## src/rtl/axis_pack_pkg.sv

```systemverilog
// Shared definitions for the packet-granular AXI-Stream arbiter in front of the packer.
package axis_pack_pkg;

   typedef enum logic [1:0] {
      StIdle = 2'd0,
      StPass = 2'd1,
      StPad  = 2'd2
   } state_e;

   localparam int unsigned PadTotalWidth = 16;

   // Index/counter width that never collapses to zero bits.
   function automatic int unsigned clog2_min1(input int unsigned n);
      return (n <= 2) ? 1 : $clog2(n);
   endfunction

endpackage

```

## src/rtl/rr_arbiter.sv

```systemverilog
// Combinational round-robin pick: first requester strictly after last_grant, with wrap.
module rr_arbiter
   import axis_pack_pkg::*;
#(
   parameter int unsigned NUM_SRC = 4,
   localparam int unsigned IdxW = clog2_min1(NUM_SRC)
) (
   input  logic [NUM_SRC-1:0] req,
   input  logic [IdxW-1:0]    last_grant,
   output logic               any,
   output logic [IdxW-1:0]    grant_idx
);

   logic            found;
   logic [IdxW-1:0] cand;

   // Scan last_grant+1 .. last_grant+NUM_SRC so the last winner is checked last.
   always_comb begin
      any       = |req;
      grant_idx = '0;
      found     = 1'b0;
      cand      = '0;
      for (int unsigned k = 1; k <= NUM_SRC; k++) begin
         cand = IdxW'((32'(last_grant) + k) % NUM_SRC);
         if (!found && req[cand]) begin
            found     = 1'b1;
            grant_idx = cand;
         end
      end
   end

endmodule

```

## src/rtl/axistream_pack_arbiter.sv

```systemverilog
// Round-robin, packet-granular mux of NUM_SRC AXI-Stream sources onto one packer input.
// Short packet tails are padded with PAD_WORD so tlast only lands on beat k*NUM_PACK-1.
module axistream_pack_arbiter
   import axis_pack_pkg::*;
#(
   parameter int unsigned          DATA_WIDTH = 8,
   parameter int unsigned          NUM_PACK   = 4,
   parameter int unsigned          NUM_SRC    = 4,
   parameter logic [DATA_WIDTH-1:0] PAD_WORD  = '0,
   localparam int unsigned         IdW        = clog2_min1(NUM_SRC)
) (
   input  logic                          clk,
   input  logic                          rst_n,
   input  logic [NUM_SRC-1:0]            s_tvalid,
   output logic [NUM_SRC-1:0]            s_tready,
   input  logic [NUM_SRC*DATA_WIDTH-1:0] s_tdata,
   input  logic [NUM_SRC-1:0]            s_tlast,
   output logic                          m_tvalid,
   input  logic                          m_tready,
   output logic [DATA_WIDTH-1:0]         m_tdata,
   output logic                          m_tlast,
   output logic [IdW-1:0]                m_tid,
   output logic                          pad_event,
   output logic [PadTotalWidth-1:0]      pad_total
);

   localparam int unsigned    CntW     = clog2_min1(NUM_PACK);
   localparam logic [CntW-1:0] LastBeat = CntW'(NUM_PACK - 1);
   localparam logic [CntW-1:0] PadBase  = CntW'(NUM_PACK - 2);

   state_e          state;
   logic [IdW-1:0]  grant;
   logic [IdW-1:0]  last_grant;
   logic [CntW-1:0] beat_cnt;
   logic [CntW-1:0] pad_left;

   logic                  arb_any;
   logic [IdW-1:0]        arb_idx;
   logic                  sel_valid;
   logic                  sel_last;
   logic [DATA_WIDTH-1:0] sel_data;
   logic                  beat_acc;

   rr_arbiter #(
      .NUM_SRC (NUM_SRC)
   ) u_rr_arbiter (
      .req        (s_tvalid),
      .last_grant (last_grant),
      .any        (arb_any),
      .grant_idx  (arb_idx)
   );

   assign sel_valid = s_tvalid[grant];
   assign sel_last  = s_tlast[grant];
   assign sel_data  = s_tdata[32'(grant) * DATA_WIDTH +: DATA_WIDTH];
   assign beat_acc  = m_tvalid && m_tready;
   assign m_tid     = grant;

   // Output mux: zero-latency pass-through in PASS, self-sourced pad beats in PAD.
   always_comb begin
      m_tvalid = 1'b0;
      m_tdata  = '0;
      m_tlast  = 1'b0;
      s_tready = '0;
      unique case (state)
         StPass: begin
            m_tvalid        = sel_valid;
            m_tdata         = sel_data;
            // A misaligned source tlast is swallowed; the pad tail carries it instead.
            m_tlast         = sel_last && (beat_cnt == LastBeat);
            s_tready[grant] = m_tready;
         end
         StPad: begin
            m_tvalid = 1'b1;
            m_tdata  = PAD_WORD;
            m_tlast  = (pad_left == '0);
         end
         default: ;
      endcase
   end

   // Arbitration FSM, beat/pad counters and pad statistics.
   always_ff @(posedge clk or negedge rst_n) begin
      if (!rst_n) begin
         state      <= StIdle;
         grant      <= '0;
         last_grant <= IdW'(NUM_SRC - 1);
         beat_cnt   <= '0;
         pad_left   <= '0;
         pad_event  <= 1'b0;
         pad_total  <= '0;
      end else begin
         pad_event <= 1'b0;
         unique case (state)
            StIdle: begin
               if (arb_any) begin
                  grant      <= arb_idx;
                  last_grant <= arb_idx;
                  state      <= StPass;
               end
            end
            StPass: begin
               if (beat_acc) begin
                  beat_cnt <= (beat_cnt == LastBeat) ? '0 : beat_cnt + 1'b1;
                  if (sel_last) begin
                     if (beat_cnt == LastBeat) begin
                        state <= StIdle;
                     end else begin
                        // pad_left counts remaining pad beats minus one; 0 marks the tlast beat.
                        pad_left  <= PadBase - beat_cnt;
                        pad_event <= 1'b1;
                        state     <= StPad;
                     end
                  end
               end
            end
            StPad: begin
               if (m_tready) begin
                  if (pad_total != '1) begin
                     pad_total <= pad_total + 1'b1;
                  end
                  if (pad_left == '0) begin
                     state    <= StIdle;
                     beat_cnt <= '0;
                  end else begin
                     pad_left <= pad_left - 1'b1;
                  end
               end
            end
            default: state <= StIdle;
         endcase
      end
   end

endmodule

```

## config.mk

```make
export PLATFORM = ihp-sg13g2
export DESIGN_NAME = axistream_pack_arbiter
export DESIGN_NICKNAME = d
export VERILOG_FILES = /design/src/rtl/axis_pack_pkg.sv /design/src/rtl/rr_arbiter.sv /design/src/rtl/axistream_pack_arbiter.sv
export SDC_FILE = /design/constraint.sdc
export NUM_CORES = 1
export LEC_CHECK = 0
export ABC_AREA = 1
export BUFFER_PORTS_ARGS = -buffer_cell sg13g2_buf_4
export CORE_MARGIN = 25
export CORE_UTILIZATION = 25
export CTS_CLUSTER_SIZE = 4
export DETAILED_ROUTE_END_ITERATION = 8
export SLEW_MARGIN = 10
export SYNTH_ARGS = -nofsm -noshare
export SYNTH_HDL_FRONTEND = slang
export SYNTH_SLANG_ARGS = --single-unit
```

## constraint.sdc

```tcl
create_clock -name clk -period 2.1 [get_ports clk]
set_clock_uncertainty 0.1 [all_clocks]
set_input_delay 0.21 -clock clk [delete_from_list [all_inputs] [get_ports clk]]
set_output_delay 0.21 -clock clk [all_outputs]
set_load 0.01 [all_outputs]
```

# After elaboration in Yosys (flattened, before gate mapping)

Index checks and enable logic that the tools add are counted.

Input port bits: 43
Output and inout port bits: 33
Register bits after elaboration: 27

Add/subtract/negate cells: 8
Order comparisons: 6
Reduce and logical (&&, ||, !) cells: 18
Bitwise logic cells: 1
Equal/unequal tests: 11
Muxes and demuxes: 45
Shift-type cells: 1

Operator list:

| operator                | number |
|---|---|
| $mux W2                 | 17 |
| $shiftx A32 B6 Y8       | 1 |
| $add A16 B1 Y16 const B | 1 |
| $ne A16 B16 Y1 const B  | 1 |
| $lt A2 B3 Y1 const B    | 5 |
| $mux W1                 | 14 |
| $ne A2 B2 Y1 const B    | 7 |
| $bmux W1 S2             | 6 |
| $mux W8                 | 1 |
| $pmux W2 S2             | 2 |
| $add A2 B1 Y2 const B   | 3 |
| $logic_and A1 B1 Y1     | 6 |
| $pmux W2 S3             | 1 |
| $reduce_and A6 Y1       | 1 |
| $reduce_and A5 Y1       | 1 |
| $add A2 B2 Y2 const B   | 2 |
| $and A4 B4 Y4           | 1 |
| $eq A2 B2 Y1 const B    | 2 |
| $logic_not A2 Y1        | 2 |
| $mux W4                 | 1 |
| $pmux W1 S2             | 2 |
| $reduce_and A4 Y1       | 1 |
| $reduce_or A4 Y1        | 1 |
| $logic_not A1 Y1        | 3 |
| other kinds (8)         | 8 |

# Logic depth before layout (Yosys ltp)

Gate-level depths: netlist of the first run.

Word-level depth: 13
Mapped depth: 12
Mapped depth without buffers: 11

# Hierarchy

Synthesis of the first run repeated with hierarchy kept, for this count alone.

Cell total of the unflattened synthesis: 274
Area, all modules: 3,591.8 um^2

Modules (own cells, without submodules):

| module                 | cells each | area each (um^2) | times used |
|---|---|---|---|
| axistream_pack_arbiter | 224        | 3,112.8          | 1 |
| rr_arbiter             | 50         | 479.0            | 1 |

# Worst setup path before layout of the first run

OpenSTA, ideal clock, no wires.

Kind: register to register
Start point: reg pad_total[0]
End point: reg pad_total[4]
Data required time: 1.882 ns
Arrival: 1.549 ns
Clock period less this slack: 1.768 ns
Setup slack: 0.332 ns
Cell stages (with the launch flop): 12
Setup time: 0.118 ns
Cells stage by stage: dfrbpq_1 > nand2_2 > nor3_2 > nand4_1 > nor3_2 > nand3_1 > nor3_2 > nand3_1 > nand2_2 > buf_8 > nand2_2 > nand2_1

Cells in the longest elaborated chain, start to end: 2
Elaborated cells on any way between the ends: 3
Those cells by class: add/sub: 1; eq/ne: 1; reduce/logical: 1

Ends and longest elaborated chain:

| element                                                 | RTL line                      | source |
|---|---|---|
| from (decl)                                             | axistream_pack_arbiter.sv:24  | `output logic [PadTotalWidth-1:0] pad_total` |
| from (signal assigned)                                  | axistream_pack_arbiter.sv:120 | `pad_total <= pad_total + 1'b1;` |
| branches (longest 2 deep; another with $add A16 B1 Y16) | --                            |  |

Parallel ways; which one is timed is not known.
A chain may end at the register's enable or synchronous reset.

# Worst setup path after layout of the first run

Start point: reg pad_total[0]
End point: reg pad_total[9]

The elaborated chain is that of the path after synthesis.

==> flow_summary.toml, run 1 <==
[outcome]
status = "finished, final reports clean"

[setup_path]
crit_type = "flip-flop to flip-flop"
worstPathRequired_ps = 2090
start_kind = "flip-flop"
crit_arrival_ps = 1900
cp_max_fo = 7
crit_path_end_kind = "flip-flop"

[grt]
grt_pass1_vias = 1866
antenna_found_initial = 0
grt-ovfl-total = 0
grt_pass1_wl_mm = 13.4
track_usage_pct = 4.42
grt_max_degree = 9

[clock_tree]
h-tree-depth = 2
cts_buffers = 5
clock_latency_ps = 200
clockBufferDepth = 2
cts_sinks = 27
cts.repair.resized = 0
cts_tree = "done"
path_clk_slew_ps = 50
root_buffer = "buf_4"

[cells_and_area]
stdcell_count = 347
regArea_sq_um = 1320
final_cell_mix = "buf_4, nand2_1, inv_1, dfrbpq_1"
nFillCells = 834
syn2layout_area_growth_pct = 37.6
diodes = 0
drive_gt1_share_pct = 27.7
multi_input_area_sq_um = 1730
layout_commonest_cell = "buf_4"
nets = 391

[sta]
worst_slew_pin_slew_ps = 262
max_freq_mhz = 522
setup_slack_ps = 184
drv_fanout = 0
drv_slew = 0
max_slew_margin_pct = 89.6
setup_viol = 0
final_hold_viol_count = 0
finalCritPeriodShare_pct = 91.2
rsz0062_at_grt = "false"
min_period_ps = 1920
fin_tns_setup_ps = 0

[power_and_ir_drop]
ir_drop_uv = 3370
p_leak_nw = 525
powerDensity_nw_per_um2 = 468

[place]
placed_cells = 338
pre_cts_slack_ps = 136
dpl.hpwl_mm = 7.60
globalplace.congestion = 0.456
port_buffers = 75

[synth]
ys_ff_latch = 27
syn-cell-area_sq_um = 3290
yosys_warnings = 1
avgSynthCellArea_sq_um = 13.0
ys_seq_area_share_pct = 40.2
syn_inst = 254
synth_fp_nets = 297
ys_types = 24

[route]
viasPerCell = 5.59
wl_mm = 8.92
drtIter0Drc = 99
vias = 1938
wire_per_inst_um = 25.7
dr.pass1.iters = 4
drtAntennaViolNets = 0
drc = 0

[floorplan]
core_sq_um = 12500
die_w_um = 165
num_tap_cells = 0
die_area_sq_um = 27100
initial_utilization_pct = 26.3
rows = 29
ios = 76
die_y_um = 165

[hold_path]
hold_path_class = "primary input to async pin"

[job]
max_cap_viol_count = 0
## metrics by stage
stage | util (%) | hold WS (ps) | power, mW | instance area [sq um]
2_1_floorplan | - | 178 | 1.53 | 3290
3_3_place_gp | 35.4 | 198 | 1.92 | 4430
3_5_place_dp | 35.4 | 207 | 1.94 | 4430
4_1_cts | 36.0 | 101 | 2.13 | 4510
5_1_grt | 36.2 | 92.1 | 2.27 | 4530
6_report | 36.2 | 105 | 2.12 | 4530
## worst max-delay path, stage by stage, from the launching register on
cell and delay [ps]:
dfrbpq_1 250, nand2_2 110, nor3_2 150, nand4_1 170, nor3_2 170, nand3_1 190
nor3_2 110, nand3_1 130, buf_1 150, buf_1 150, nand3_1 70, nand2_1 60
## worst paths after layout
kind                            cells past startpoint       endpoint          start  slack (ps)
worst max-delay path                               11   pad_total[9]   pad_total[0]         180
worst min register to register                      2  pad_total[14]  pad_total[14]         220
worst max register to register                     11   pad_total[9]   pad_total[0]         180
worst min-delay path                                1  pad_total[13]          rst_n         110
min in group clk                                    3  pad_total[15]       m_tready         190
max in group asynchronous                           2   pad_total[1]          rst_n        1500
## what timing repair did
item                       4_1_cts  5_1_grt
setup buffers                    0        3
setup endpoints to repair        0        9
hold buffers                     0        0
hold endpoints to repair         0        0
## state kept, by name, indices dropped and copies added, names as in the netlist
| register | cells |
|---|---|
| beat_cnt | 2 |
| last_grant | 2 |
| m_tid | 2 |
| pad_event | 1 |
| pad_left | 2 |
| pad_total | 16 |
| state | 2 |
## routing by layer
layer / routed length (um) / vias to the layer above / global-route usage (%)
Metal5: 0 / - / 0
Metal4: 289 / 0 / 0
Metal3: 2910 / 42 / 5.27
Metal2: 5720 / 848 / 13.4
Metal1: - / 1048 / -
## cells by family (layout without fill, tap and decap cells)
logic type / count (synthesis) / in the layout / share of synthesized area (%)
AO/OA/AOI/OAI: 55 / 55 / 16.5
XOR/XNOR: 8 / 8 / 3.53
buffers and inverters: 38 / 131 / 7.22
flip-flops: 27 / 27 / 40.2
AND/OR/NAND/NOR: 126 / 126 / 32.5
## cell usage after synthesis, drive strengths merged
master / number / share of area, %
nor4: 2 / 0.66
nand2b: 1 / 0.28
nand3b: 2 / 0.77
nand2: 64 / 15
a22oi: 18 / 5.9
inv: 31 / 5.1
nor2b: 9 / 2.5
xor2: 4 / 1.8
nand3: 19 / 5.2
nor2: 19 / 4.2
a21o: 2 / 0.77
a221oi: 1 / 0.44
nand4: 1 / 0.33
nor3: 7 / 2.6
xnor2: 4 / 1.8
buf: 7 / 2.1
dfrbpq: 27 / 40
o21ai: 18 / 5.0
a21oi: 16 / 4.4
and2: 2 / 0.55
## power by group
part / switching (mW) / internal [mW]
Combinational: 0.553 / 0.421
Sequential: 0.0806 / 0.868
Clock: 0.104 / 0.0895
Total: 0.738 / 1.38
## cell type report
| cell class | count | share of cell area [%] |
|---|---|---|
| multi-input cells | 189 | 38.2 |
| flip-flops and latches | 27 | 29.2 |
| repair buffers | 94 | 27.1 |
| inverters | 31 | 3.73 |
| clock buffers | 5 | 1.60 |
| clock inverters | 1 | 0.120 |
No activity file was read; power rests on OpenSTA's default activity.
==> run 2: changes to the inputs <==
- CORE_UTILIZATION: 25 -> 50
- MAX_ROUTING_LAYER: not set -> Metal4
- PLACE_DENSITY: not set -> 0.8
==> flow_summary.toml, run 2 (synthesis results as in run 1) <==
[floorplan]
core_sq_um = 6400
die_area_sq_um = 17200
rows = 21
num_tap_cells = 0
die_y_um = 131
initial_utilization_pct = 51.4
ios = 76
die_w_um = 131

[place]
globalplace.congestion = 0.593
dpl.hpwl_mm = 7.15
pre_cts_slack_ps = 253
place_area_sq_um = 4440
port_buffers = 75
placed_cells = 338

[cells_and_area]
syn2layout_area_growth_pct = 37.4
regMostFlops = "pad_total"
fin_util_pct = 70.6
diodes = 0
stdcell_count = 344
design_area_sq_um = 4520
nFillCells = 342
final_cell_mix = "buf_4, nand2_1, inv_1, dfrbpq_1"
largest_reg_flops = 16
layout_commonest_cell = "buf_4"
nets = 388
drive_gt1_share_pct = 27.9

[grt]
grt-ovfl-total = 0
grt_pass1_vias = 1954
antenna_found_initial = 0
grt_max_degree = 9
grt_pass1_wl_mm = 13.0
track_usage_pct = 9.08

[job]
max_cap_viol_count = 0

[setup_path]
path_cells = "nand2_2 -> nor3_2 -> nand4_1 -> nor3_2 -> nand3_1 -> nor3_2 -> nand3_1 -> buf_1 -> buf_1 -> nand3_1 -> nand2_1"
cp_slowest_cell = "dfrbpq_1"
cp_max_fo = 7
path_buf_inv = 2
worstPathRequired_ps = 2080
cpPeakStageDelay_ps = 250
start_kind = "flip-flop"
crit_type = "flip-flop to flip-flop"
crit_arrival_ps = 1840
critPathTopFamily = "simple AND/OR/NAND/NOR gates"
crit_path_end_kind = "flip-flop"

[clock_tree]
root_buffer = "buf_4"
cts_tree = "done"
post_cts.repair.setup_buffers = 0
postCtsHoldBufs = 0
clock_latency_ps = 190
clockBufferDepth = 2
path_clk_slew_ps = 50
cts_sinks = 27
cts_buffers = 5
h-tree-depth = 2
cts.repair.resized = 0

[power_and_ir_drop]
p_switching_uw = 731
p_leak_nw = 145
ir_drop_uv = 5930
clkPwrFrac_pct = 9.3
combPwrFrac_pct = 45.7
powerDensity_nw_per_um2 = 467
swShare_pct = 34.6
power_frac_seq_pct = 45.0
cell_internal_pwr_mw = 1.38
finalPower_mw = 2.11

[sta]
final_hold_viol_count = 0
finalCritPeriodShare_pct = 88.6
setup_slack_ps = 240
rsz0062_at_grt = "false"
min_period_ps = 1860
setup_viol = 0
worst_slew_pin_slew_ps = 255
drv_slew = 0
max_slew_margin_pct = 89.8
fin_tns_setup_ps = 0
max_freq_mhz = 538
drv_fanout = 0
whs_ps = 128

[route]
drtAntennaViolNets = 0
dr.pass1.iters = 4
drtIter0Drc = 88
wire_per_inst_um = 24.0
wl_mm = 8.25
vias = 1935
drc = 0
viasPerCell = 5.63

[outcome]
status = "finished, final reports clean"

[hold_path]
hold_path_class = "primary input to async pin"
run 2: path summary, 6_finish.rpt:
path	startpoint	endpoint	slack (ps)	cells after the start
setup / recovery	pad_total[0]	pad_total[8]	240	11
hold / removal	rst_n	beat_cnt[1]	130	1
setup reg to reg	pad_total[0]	pad_total[8]	240	11
hold reg to reg	pad_total[3]	pad_total[3]	210	2
max in group asynchronous	rst_n	last_grant[1]	1270	3
min in group clk	m_tready	pad_total[15]	150	3
run 2: cell type report:
class | count | area [sq um] | area share, %
clock buffer | 5 | 72.6 | 1.61
timing repair buffer | 91 | 1220 | 27.0
multi-input combinational | 189 | 1730 | 38.3
sequential | 27 | 1320 | 29.3
clock inverter | 1 | 5.44 | 0.120
inverter | 31 | 169 | 3.73
run 2: power groups by stage:
stage          registers, mW  clock network, mW  logic (mW)
6_report               0.952              0.195       0.966
5_1_grt                0.962              0.217        1.09
4_1_cts                0.951              0.199       0.971
3_5_place_dp           0.960                  0       0.968
3_3_place_gp           0.955                  0       0.951
2_1_floorplan          0.946                  0       0.586
run 2: per-layer routing:
| layer | wire length [um] | global-route usage [%] |
|---|---|---|
| Metal2 | 5290 | 19.1 |
| Metal5 | 0 | - |
| Metal3 | 2790 | 8.36 |
| Metal4 | 164 | 0 |
==> run 3: changes to the inputs <==
- CORE_MARGIN: 25 -> 20
==> flow_summary.toml, run 3 (synthesis results as in run 1) <==
[clock_tree]
h-tree-depth = 2
post_cts.repair.setup_buffers = 0
cts_buffers = 5
clockBufferDepth = 2
cts_tree = "done"
clock_latency_ps = 190
root_buffer = "buf_4"
cts.repair.resized = 0
cts_sinks = 27
postCtsHoldBufs = 0
path_clk_slew_ps = 50

[cells_and_area]
diodes = 0
drive_gt1_share_pct = 28.2
regArea_sq_um = 1320
nets = 388
layout_commonest_cell = "buf_4"
syn2layout_area_growth_pct = 37.6
final_cell_mix = "buf_4, nand2_1, inv_1, dfrbpq_1"
nFillCells = 302
largest_reg_flops = 16
regMostFlops = "pad_total"
multi_input_area_sq_um = 1730

[power_and_ir_drop]
p_leak_nw = 128
p_switching_uw = 706
swShare_pct = 33.8
clkPwrFrac_pct = 9.0
ir_drop_uv = 6330
cell_internal_pwr_mw = 1.38
powerDensity_nw_per_um2 = 461
finalPower_mw = 2.09
combPwrFrac_pct = 45.6
power_frac_seq_pct = 45.4

[route]
wl_mm = 7.64
dr_wl_metal4_um = 231
metal3WireLength_mm = 2.64
drtIter0Drc = 49
drc = 0
viasPerCell = 5.46
wl_metal2_mm = 4.76
wire_per_inst_um = 22.2
drtAntennaViolNets = 0
vias = 1878
dr.pass1.iters = 4

[setup_path]
crit_type = "flip-flop to flip-flop"
start_kind = "flip-flop"
worstPathRequired_ps = 2070
crit_arrival_ps = 1840
worstReg2RegStart = "pad_total[0]"
r2r_setup_slack_ps = 230
r2r_end = "pad_total[1]"
crit_path_end_kind = "flip-flop"
r2r.worst_path.cells = 12
cp_max_fo = 8

[sta]
drv_fanout = 0
max_slew_margin_pct = 89.6
drv_slew = 0
min_period_ps = 1870
finalCritPeriodShare_pct = 89.0
max_freq_mhz = 535
final_hold_viol_count = 0
worst_slew_pin_slew_ps = 262
rsz0062_at_grt = "false"
setup_viol = 0
fin_tns_setup_ps = 0

[grt]
track_usage_pct = 10.0
grt_max_degree = 9
grt_pass1_vias = 1897
grt_pass1_wl_mm = 11.8
grt-ovfl-total = 0
antenna_found_initial = 0

[floorplan]
die_w_um = 121
initial_utilization_pct = 54.0
core_sq_um = 6100
num_tap_cells = 0
rows = 20
ios = 76
die_y_um = 121
die_area_sq_um = 14700

[place]
globalplace.congestion = 0.578
port_buffers = 75
dpl.hpwl_mm = 6.54

[hold_path]
hold_path_class = "primary input to async pin"

[job]
max_cap_viol_count = 0

[outcome]
status = "finished, final reports clean"
[run 3: power groups by stage]
stage	combinational, mW	sequential, mW	clock (mW)
after global placement	0.945	0.957	0
final	0.951	0.948	0.188
after floorplan	0.586	0.946	0
after CTS	0.959	0.948	0.194
after detailed placement	0.954	0.959	0
after global routing	1.07	0.959	0.208
[run 3: layout make-up]
type | count | share of cell area [%]
timing repair buffer | 91 | 27.1
clock inverter | 1 | 0.120
sequential | 27 | 29.2
multi-input combinational | 189 | 38.2
clock buffer | 5 | 1.60
inverter | 31 | 3.73
[run 3: layer usage]
metal   track usage [%]  part of all wire [%]  vias up
Metal1                -                     -     1048
Metal2             21.3                    62      800
Metal3             9.17                    35       30
Metal4                0                   3.0        0
Metal5                -                     0        -
[run 3: worst max-delay path by stage]
| stage | depth (start not counted) | endpoint | start |
|---|---|---|---|
| after floorplan | 11 | pad_total[4] | pad_total[0] |
| after global placement | 11 | pad_total[0] | pad_total[0] |
| after detailed placement | 12 | pad_total[14] | pad_total[0] |
| after CTS | 11 | pad_total[0] | pad_total[0] |
| after global routing | 12 | pad_total[0] | pad_total[0] |
| final | 12 | pad_total[1] | pad_total[0] |
[run 3: through the flow]
stage	hold slack (ps)	cell area, sq um	std cells	utilization, %	setup slack (ps)
floorplan	178	3290	254	-	332
global placement	195	4440	337	72.8	308
detailed placement	199	4440	337	72.8	199
CTS	118	4510	343	74.0	175
global route	116	4530	344	74.3	71.1
finish	117	4530	344	74.3	231
[run 3: critical path, cell delays in order, from the launching register on]
cell and delay (ps):
dfrbpq_1 250, nand2_2 100, nor3_2 150, nand4_1 160
buf_4 110, nor3_2 130, nand3_1 140, nor3_2 110
nand3_1 150, nand2_2 150, buf_8 120, nand2_2 40
nand2_1 30
